### src/rtl/data_memory_pipe.sv
// Byte-lane data memory with a valid/ready request port, a READ_LATENCY-deep read response pipe and a hardware zero-fill after reset.
// Read latency is READ_LATENCY cycles from accept. ReqReady is low only while the INIT clear runs, and there is no response backpressure.
// DMEM_ERR_RESP_EN flags and suppresses misaligned or out-of-range accesses. Without it, addresses wrap modulo DEPTH.
module data_memory_pipe #(
    parameter int DATA_WIDTH   = 32,
    parameter int ADDR_WIDTH   = 32,
    parameter int DEPTH        = 32,
    parameter int READ_LATENCY = 1
) (
    input  logic                    Clk,
    input  logic                    Rst_n,
    input  logic                    ReqValid,
    output logic                    ReqReady,
    input  logic [ADDR_WIDTH-1:0]   Address,
    input  logic [DATA_WIDTH-1:0]   WriteData,
    input  logic [DATA_WIDTH/8-1:0] ByteEn,
    input  logic                    MemRead,
    input  logic                    MemWrite,
    output logic                    RespValid,
    output logic [DATA_WIDTH-1:0]   ReadData,
    output logic                    AddrError
);
    localparam int NB    = DATA_WIDTH / 8;
    localparam int OFF_W = $clog2(NB);
    localparam int IDX_W = (DEPTH > 1) ? $clog2(DEPTH) : 1;

    typedef enum logic {ST_INIT, ST_RUN} state_t;

    state_t                  state_q, state_d;
    logic [IDX_W-1:0]        cnt_q, cnt_d;
    logic [DATA_WIDTH-1:0]   mem_q [DEPTH];

    logic                    accept;
    logic [ADDR_WIDTH-1:0]   word_idx;
    logic                    addr_bad;
    logic [IDX_W-1:0]        acc_idx;

    logic                    wr_en;
    logic [IDX_W-1:0]        wr_idx;
    logic [DATA_WIDTH-1:0]   wr_dat;
    logic [NB-1:0]           wr_be;
    logic [DATA_WIDTH-1:0]   rd_merged;

    logic [READ_LATENCY-1:0] pipe_vld_q, pipe_vld_d;
    logic [DATA_WIDTH-1:0]   pipe_dat_q [READ_LATENCY];
    logic [DATA_WIDTH-1:0]   pipe_dat_d [READ_LATENCY];

    assign word_idx = Address >> OFF_W;

`ifdef DMEM_ERR_RESP_EN
    localparam logic [ADDR_WIDTH-1:0] OFF_MASK = ADDR_WIDTH'(NB - 1);
    logic err_q, err_d;

    assign addr_bad = (|(Address & OFF_MASK)) || (word_idx >= ADDR_WIDTH'(DEPTH));
    assign acc_idx  = IDX_W'(word_idx);
    assign err_d    = accept && addr_bad;

    always_ff @(posedge Clk or negedge Rst_n) begin
        if (!Rst_n) begin
            err_q <= 1'b0;
        end else begin
            err_q <= err_d;
        end
    end

    assign AddrError = err_q;
`else
    assign addr_bad  = 1'b0;
    assign acc_idx   = IDX_W'(word_idx % ADDR_WIDTH'(DEPTH));
    assign AddrError = 1'b0;
`endif

    // INIT owns the write port until every word has been zeroed
    always_comb begin
        state_d = state_q;
        cnt_d   = cnt_q;
        accept  = 1'b0;
        wr_en   = 1'b0;
        wr_idx  = acc_idx;
        wr_dat  = WriteData;
        wr_be   = ByteEn;
        case (state_q)
            ST_INIT: begin
                wr_en  = 1'b1;
                wr_idx = cnt_q;
                wr_dat = '0;
                wr_be  = '1;
                cnt_d  = cnt_q + IDX_W'(1);
                if (cnt_q == IDX_W'(DEPTH - 1)) begin
                    state_d = ST_RUN;
                    cnt_d   = '0;
                end
            end
            ST_RUN: begin
                accept = ReqValid;
                wr_en  = ReqValid && MemWrite && !addr_bad;
            end
            default: state_d = ST_INIT;
        endcase
    end

    assign ReqReady = (state_q == ST_RUN);

    // Write-first: a combined read+write returns the merged post-write word
    always_comb begin
        rd_merged = mem_q[acc_idx];
        if (MemWrite) begin
            for (int b = 0; b < NB; b++) begin
                if (ByteEn[b]) begin
                    rd_merged[b*8 +: 8] = WriteData[b*8 +: 8];
                end
            end
        end
        if (addr_bad) begin
            rd_merged = '0;
        end
    end

    always_comb begin
        pipe_vld_d    = '0;
        pipe_dat_d    = pipe_dat_q;
        pipe_vld_d[0] = accept && MemRead;
        if (accept && MemRead) begin
            pipe_dat_d[0] = rd_merged;
        end
        for (int i = 1; i < READ_LATENCY; i++) begin
            pipe_vld_d[i] = pipe_vld_q[i-1];
            if (pipe_vld_q[i-1]) begin
                pipe_dat_d[i] = pipe_dat_q[i-1];
            end
        end
    end

    always_ff @(posedge Clk or negedge Rst_n) begin
        if (!Rst_n) begin
            state_q    <= ST_INIT;
            cnt_q      <= '0;
            pipe_vld_q <= '0;
            for (int i = 0; i < READ_LATENCY; i++) begin
                pipe_dat_q[i] <= '0;
            end
        end else begin
            state_q    <= state_d;
            cnt_q      <= cnt_d;
            pipe_vld_q <= pipe_vld_d;
            for (int i = 0; i < READ_LATENCY; i++) begin
                pipe_dat_q[i] <= pipe_dat_d[i];
            end
        end
    end

    // The array itself has no reset; the INIT sweep clears it
    always_ff @(posedge Clk) begin
        if (wr_en) begin
            for (int b = 0; b < NB; b++) begin
                if (wr_be[b]) begin
                    mem_q[wr_idx][b*8 +: 8] <= wr_dat[b*8 +: 8];
                end
            end
        end
    end

    assign RespValid = pipe_vld_q[READ_LATENCY-1];
    assign ReadData  = pipe_dat_q[READ_LATENCY-1];

endmodule

### config.mk
export PLATFORM = asap7
export DESIGN_NAME = data_memory_pipe
export DESIGN_NICKNAME = d
export VERILOG_FILES = /design/src/rtl/data_memory_pipe.sv
export SDC_FILE = /design/constraint.sdc
export NUM_CORES = 1
export LEC_CHECK = 0
export BUFFER_PORTS_ARGS = -buffer_cell BUFx2_ASAP7_75t_R
export CORE_ASPECT_RATIO = 1.25
export CORE_MARGIN = 1
export CORE_UTILIZATION = 40
export CORNER = WC
export CTS_BUF_LIST = BUFx16f_ASAP7_75t_R
export DETAILED_ROUTE_END_ITERATION = 10
export HOLD_SLACK_MARGIN = 12.0
export SYNTH_ARGS = -nofsm -noshare
export SYNTH_HDL_FRONTEND = slang
export SYNTH_SLANG_ARGS = --single-unit
### constraint.sdc
# times in ps, capacitances in fF
create_clock -name Clk -period 440 [get_ports Clk]
set_input_delay 44 -clock Clk [delete_from_list [all_inputs] [get_ports Clk]]
set_output_delay 44 -clock Clk [all_outputs]
set_load 5 [all_outputs]
==> results of run 1 <==
kinds of logic after synthesis:
| family | after synthesis | synth area share [%] |
|---|---|---|
| buf+inv | 1071 | 10.1 |
| compound gates | 1725 | 24.0 |
| simple gates | 2043 | 24.0 |
| other cells | 2 | 0.0117 |
| flops | 1063 | 41.8 |
| xor+xnor | 5 | 0.107 |
sequential cells by signal, summed over array words and instances (netlist names):
| name | cells |
|---|---|
| ReadData | 32 |
| ReqReady | 1 |
| RespValid | 1 |
| cnt_q | 5 |
| mem_q | 1024 |
per-layer routing:
layer,global-route usage (%),share of wire (%)
M4,1.79,8.2
M5,1.38,1.7
M2,24.6,40
M7,0.0536,0.055
M6,0,0
M3,21.3,50
final cells by class:
cell class,count,area [um^2],share of cell area [%]
multi-input combinational,3780,371,45.3
sequential,1063,313,38.3
timing repair buffer,689,74.8,9.13
clock buffer,66,21.2,2.59
inverter,471,20.8,2.55
tap,448,13.1,1.60
clock inverter,41,3.18,0.388
tie,40,1.75,0.214
what timing repair did:
action / CTS / global route
endpoints found under the hold margin: 183 / 0
pin swaps: 15 / 16
hold buffers: 60 / 0
cloned: 13 / 12
setup buffers: 23 / 18
setup endpoints to repair: 1057 / 1057
resized for setup: 63 / 137
final timing paths:
kind	start	end	slack, ps	cells past startpoint
setup / recovery	ReqReady$_DFF_PN0_	mem_q[30][6]$_DFFE_PP_	-69	11
hold / removal	WriteData[14]	mem_q[3][14]$_DFFE_PP_	33	5
setup reg to reg	ReqReady$_DFF_PN0_	mem_q[30][6]$_DFFE_PP_	-69	11
hold reg to reg	mem_q[3][21]$_DFFE_PP_	mem_q[3][21]$_DFFE_PP_	75	1
max in group asynchronous	Rst_n	RespValid$_DFF_PN0_	343	5
min in group asynchronous	Rst_n	ReadData[11]$_DFFE_PN0P_	43	6
synthesized netlist by cell type, types with 2 or more instances:
| cell type | number | share of area, % |
|---|---|---|
| DFFHQNx1 | 1024 | 40 |
| NAND2x1 | 936 | 11 |
| AO21x1 | 655 | 7.6 |
| NOR2x1 | 515 | 6.0 |
| INVx1 | 469 | 2.7 |
| OA211x2 | 458 | 7.1 |
| OA21x2 | 400 | 5.4 |
| BUFx2 | 289 | 2.8 |
| OR3x1 | 195 | 2.3 |
| BUFx3 | 178 | 2.1 |
| AND3x1 | 162 | 1.9 |
| AND2x2 | 121 | 1.4 |
| BUFx6f | 106 | 2.1 |
| OAI21x1 | 96 | 1.5 |
| OR4x1 | 62 | 0.84 |
| DFFASRHQNx1 | 39 | 2.0 |
| OR2x2 | 38 | 0.44 |
| BUFx4f | 27 | 0.42 |
| AO22x1 | 26 | 0.45 |
| OA33x2 | 22 | 0.43 |
| OA222x2 | 21 | 0.49 |
| AO221x1 | 11 | 0.21 |
| OA22x2 | 11 | 0.21 |
| AOI21x1 | 10 | 0.16 |
| AND4x1 | 5 | 0.068 |
| AOI211x1 | 5 | 0.12 |
| NAND2x2 | 5 | 0.097 |
| XNOR2x2 | 5 | 0.11 |
| AO32x1 | 4 | 0.062 |
| AO21x2 | 2 | 0.027 |
| AOI22x1 | 2 | 0.039 |
placed cells by master (no fill, tap or decap), drive strengths merged, types with 62 or more instances in the layout:
master / instances
AND2: 121
AND3: 163
AO21: 657
BUF: 755
DFFHQN: 1024
INV: 510
NAND2: 944
NOR2: 516
OA21: 404
OA211: 458
OAI21: 96
OR3: 195
OR4: 62
metrics by stage:
stage / total power, mW / setup slack [ps] / std cells
after floorplan: 3.06 / -59.2 / 5947
after global placement: 3.19 / -84.5 / 6366
after detailed placement: 3.19 / -89.1 / 6366
after CTS: 4.79 / -58.7 / 6569
after global routing: 4.90 / -76.8 / 6598
final: 4.78 / -68.8 / 6598
worst reg2reg max path: cells and delay by family (launching register included):
family | cells | stage delay [ps]
AO/OA/AOI/OAI | 2 | 66
buffers and inverters | 6 | 193
flip-flops | 1 | 96
AND/OR/NAND/NOR | 3 | 141
report_power, final:
part           switching (mW)  internal, mW  leakage [nW]  total, mW
clock                   0.808         0.830           505       1.64
combinational           0.328         0.335          8280      0.672
sequential             0.0682          2.40          2730       2.47
==> out/results.ini, run 1 <==
[sta]
setup_violations = 1057
min_period_ps = 509
finalCritPeriodShare_pct = 116
max_freq_mhz = 1970
tns_ps = -48067
tightest_slew_ps = 162
rsz0062_at_grt = yes
relSlewSlack_pct = 49.5
fin_skew_ps = 14.9
hold_ws_ps = 32.7
hold_viol = 0
drv_slew = 0
layout_setup_ws_ps = -68.8

[hold_path]
hold_class = in2reg

[yosys]
postSynthAreaPerCell_um2 = 0.127
async_flop_share_pct = 3.67
synth_seq_cells = 1063
synthFlopType = DFFHQNx1
seq_area_frac_synth_pct = 41.8
syn_inst = 5909
yosysUniqueCellTypes = 41
yosys_warnings = 1
netlist_area_um2 = 750

[floorplanning]
core_area_mm2 = 0.00187
fp.dieW_um = 40.7
pin_count = 108
fp.dieArea_mm2 = 0.00205
fp-row-count = 179
initial_core_util_pct = 40.1
die_h_um = 50.4

[final_layout]
fin_nets = 6178
fin_util_pct = 43.8
final_area_um2 = 819
area_growth_pct = 9.17
drive_above_1_share_pct = 32.9
antenna_cells = 0
fillCellCount = 9006

[worst_setup_path]
worst_setup_path_start_kind = flip-flop
max_stage_delay_ps = 96
cp-end-kind = flip-flop
path_cells = BUFx6f > INVx8 > BUFx12f > OR3x1 > BUFx3 > AOI22x1 > BUFx6f > AND3x4 > BUFx12f > NOR2x1 > AO21x1
cp_num_buf_inv = 6
arrival_ps = 624
setup.worst_path.class = reg2reg
critPathMaxFanout = 8
cp_slowest_cell = DFFASRHQNx1
crit_required_ps = 555
path_delay_family = buffers and inverters

[clock_network]
cts_tree = done
cts_max_level = 2
clkLatencyLatePin_ps = 128
clk_pin_slew_ps = 25
cts_buffers = 60
cts-root-buf = BUFx16f
clockBufferDepth = 3
cts.sinks = 1063

[job]
drv_cap = 0

[detailed_routing]
drt_iter0_drc = 1197
ant_nets = 0
drc = 0
routed_wl_um = 18200
m4_length_um = 1490
via_count = 51959
routed_via_density = 7.87
wl_m3_um = 9020
dr.pass1.iters = 4
m2_length_um = 7320
wl_per_cell_um = 2.75

[grt]
grt_usage_pct = 10.1
grt_pass1_vias = 44713
grt_max_degree = 48
grt_pass1_wl_um = 26200
grt-ovfl-total = 0

[power]
irDropWorstVdd_uv = 2710
power_per_cell_area_mw_per_mm2 = 5840
p_leak_nw = 11500

[placement]
port-buffer-count = 79
placed_area_um2 = 774
dpl.hpwl_um = 12200
gp_congestion = 0.577

[status]
status = finished with violations
violations = negative setup slack

Note: power is estimated with default switching activity, not from simulation.
==> run 2, diff against run 1 <==
==> constraint.sdc (replaced) <==
# times in ps, capacitances in fF
create_clock -name Clk -period 440 [get_ports Clk]
set_input_delay 66 -clock Clk [delete_from_list [all_inputs] [get_ports Clk]]
set_output_delay 66 -clock Clk [all_outputs]
set_load 5 [all_outputs]
==> out/results.ini, run 2 (synthesized netlist as in run 1, its figures left out) <==
[status]
status = finished with violations
violations = negative setup slack

[sta]
min_period_ps = 493
rsz0062_at_grt = yes
drv_slew = 0
fin_skew_ps = 16.7
setup_violations = 1043
relSlewSlack_pct = 46.7
tns_ps = -35872
finalCritPeriodShare_pct = 112
max_freq_mhz = 2030
layout_setup_ws_ps = -53.4
hold_viol = 0
tightest_slew_ps = 170

[clock_network]
clockBufferDepth = 3
cts_buffers = 58
cts-root-buf = BUFx16f
cts_tree = done
cts.sinks = 1063
clk_pin_slew_ps = 25
clkLatencyLatePin_ps = 130
cts_max_level = 2

[worst_setup_path]
critPathMaxFanout = 8
worst_setup_path_start_kind = flip-flop
rr_endpoint = mem_q[29][26]$_DFFE_PP_
rrSetupSlack_ps = -53
cp_num_buf_inv = 5
setup.worst_path.class = reg2reg
reg2reg_from = ReqReady$_DFF_PN0_
cp_common_cell = BUFx6f
cp_slowest_cell = DFFASRHQNx1
crit_required_ps = 537
cp-end-kind = flip-flop
max_stage_delay_ps = 94
path_delay_family = buffers and inverters
arrival_ps = 590
path_cells = BUFx6f > INVx3 > OR3x1 > BUFx3 > AOI22x1 > BUFx6f > AND3x4 > BUFx12f > NAND2x1 > OAI21x1
rr_worst_depth = 10

[final_layout]
drive_above_1_share_pct = 32.4
fin_nets = 6176
layout_commonest_cell = DFFHQNx1
area_growth_pct = 9.30
largest_reg_flops = 1024
largest_register = mem_q
final_cell_mix = DFFHQNx1 (1,024), NAND2x1 (871), AO21x1 (655), NOR2x1 (514), INVx1 (471)
fin_util_pct = 43.9
final_area_um2 = 820
antenna_cells = 0

[placement]
placed_area_um2 = 775
gp_congestion = 0.570
post-place-ws_ps = -60.4
port-buffer-count = 79
dpl.hpwl_um = 12100

[hold_path]
hold_start = WriteData[7]
holdPathStages = 3
hold_class = in2reg
hold_path_end = ReadData[7]$_DFFE_PN0P_

[power]
p_sw_share_pct = 25.6
intPower_mw = 3.52
power_per_cell_area_mw_per_mm2 = 5790
power_switching_mw = 1.21
p_leak_nw = 11700
pwr-share-comb_pct = 14.1
power_frac_seq_pct = 52.0
irDropWorstVdd_uv = 3890
p_clk_share_pct = 33.9

[grt]
grt_pass1_wl_um = 26500
grt_max_degree = 46
grt-ovfl-total = 0
grt_usage_pct = 10.3
grt_pass1_vias = 44755

[floorplanning]
fp-row-count = 179
fp.dieW_um = 40.7
pin_count = 108
fp.dieArea_mm2 = 0.00205
core_area_mm2 = 0.00187
initial_core_util_pct = 40.1
die_h_um = 50.4

[detailed_routing]
dr.pass1.iters = 5
via_count = 51973
routed_wl_um = 18400
routed_via_density = 7.88
drt_iter0_drc = 1117
ant_nets = 0
wl_per_cell_um = 2.78
drc = 0

[job]
drv_cap = 0

[run 2: through the flow]
stage / cells / power [mW] / hold WS [ps]
floorplan: 5947 / 3.06 / 37.8
global placement: 6375 / 3.19 / 75.1
detailed placement: 6375 / 3.19 / 75.9
CTS: 6569 / 4.76 / 12.9
global route: 6598 / 4.86 / 21.5
finish: 6598 / 4.74 / 27.9
[run 2: repair_timing]
| action | 4_1_cts | 5_1_grt |
|---|---|---|
| cloned | 25 | 13 |
| endpoints found under the setup margin | 1057 | 1044 |
| setup buffers | 33 | 16 |
| hold buffers | 30 | 0 |
| hold endpoints to repair | 66 | 0 |
| resized for setup | 159 | 72 |
| pin swaps | 13 | 16 |
[run 2: area by class of cell]
| class | count | area (um^2) |
|---|---|---|
| Fill cell | 9023 | 1050 |
| Timing Repair Buffer | 691 | 78.0 |
| Tap cell | 448 | 13.1 |
| Clock buffer | 62 | 19.9 |
| Clock inverter | 45 | 4.07 |
| Timing Repair inverter | 1 | 0.0729 |
| Tie cell | 40 | 1.75 |
| Inverter | 471 | 20.8 |
| Sequential cell | 1063 | 313 |
| Multi-Input combinational cell | 3777 | 369 |
[run 2: per-layer routing]
layer / GRT usage [%] / vias up / wire length (um)
M2: 24.8 / 29374 / 7290
M6: 0 / 2 / 0
M1: - / 19940 / -
M5: 1.30 / 2 / 306
M3: 21.9 / 2472 / 9210
M7: 0.0214 / - / 4
M4: 1.76 / 183 / 1550
[run 2: worst min-delay path: stages]
cell and delay, ps:
BUFx2 32, AO221x1 43, OA22x2 38
[run 2: worst max-delay path by stage]
stage                            start                 endpoint  slack [ps]  cells past startpoint
global placement            Address[3]  ReadData[0]$_DFFE_PN0P_         -63                      9
CTS                 ReqReady$_DFF_PN0_  mem_q[24][27]$_DFFE_PP_         -43                      9
detailed placement          Address[3]  ReadData[0]$_DFFE_PN0P_         -60                      9
global route        ReqReady$_DFF_PN0_  mem_q[24][27]$_DFFE_PP_         -62                      9
finish              ReqReady$_DFF_PN0_  mem_q[29][26]$_DFFE_PP_         -53                     10
floorplan           ReqReady$_DFF_PN0_    mem_q[2][6]$_DFFE_PP_         -59                      9
[run 2: power by group through the flow]
| stage | logic (mW) | clock network (mW) | registers, mW |
|---|---|---|---|
| 3_3_place_gp | 0.650 | 0 | 2.54 |
| 4_1_cts | 0.665 | 1.63 | 2.47 |
| 2_1_floorplan | 0.523 | 0 | 2.53 |
| 5_1_grt | 0.698 | 1.69 | 2.47 |
| 3_5_place_dp | 0.653 | 0 | 2.54 |
| 6_report | 0.668 | 1.61 | 2.47 |
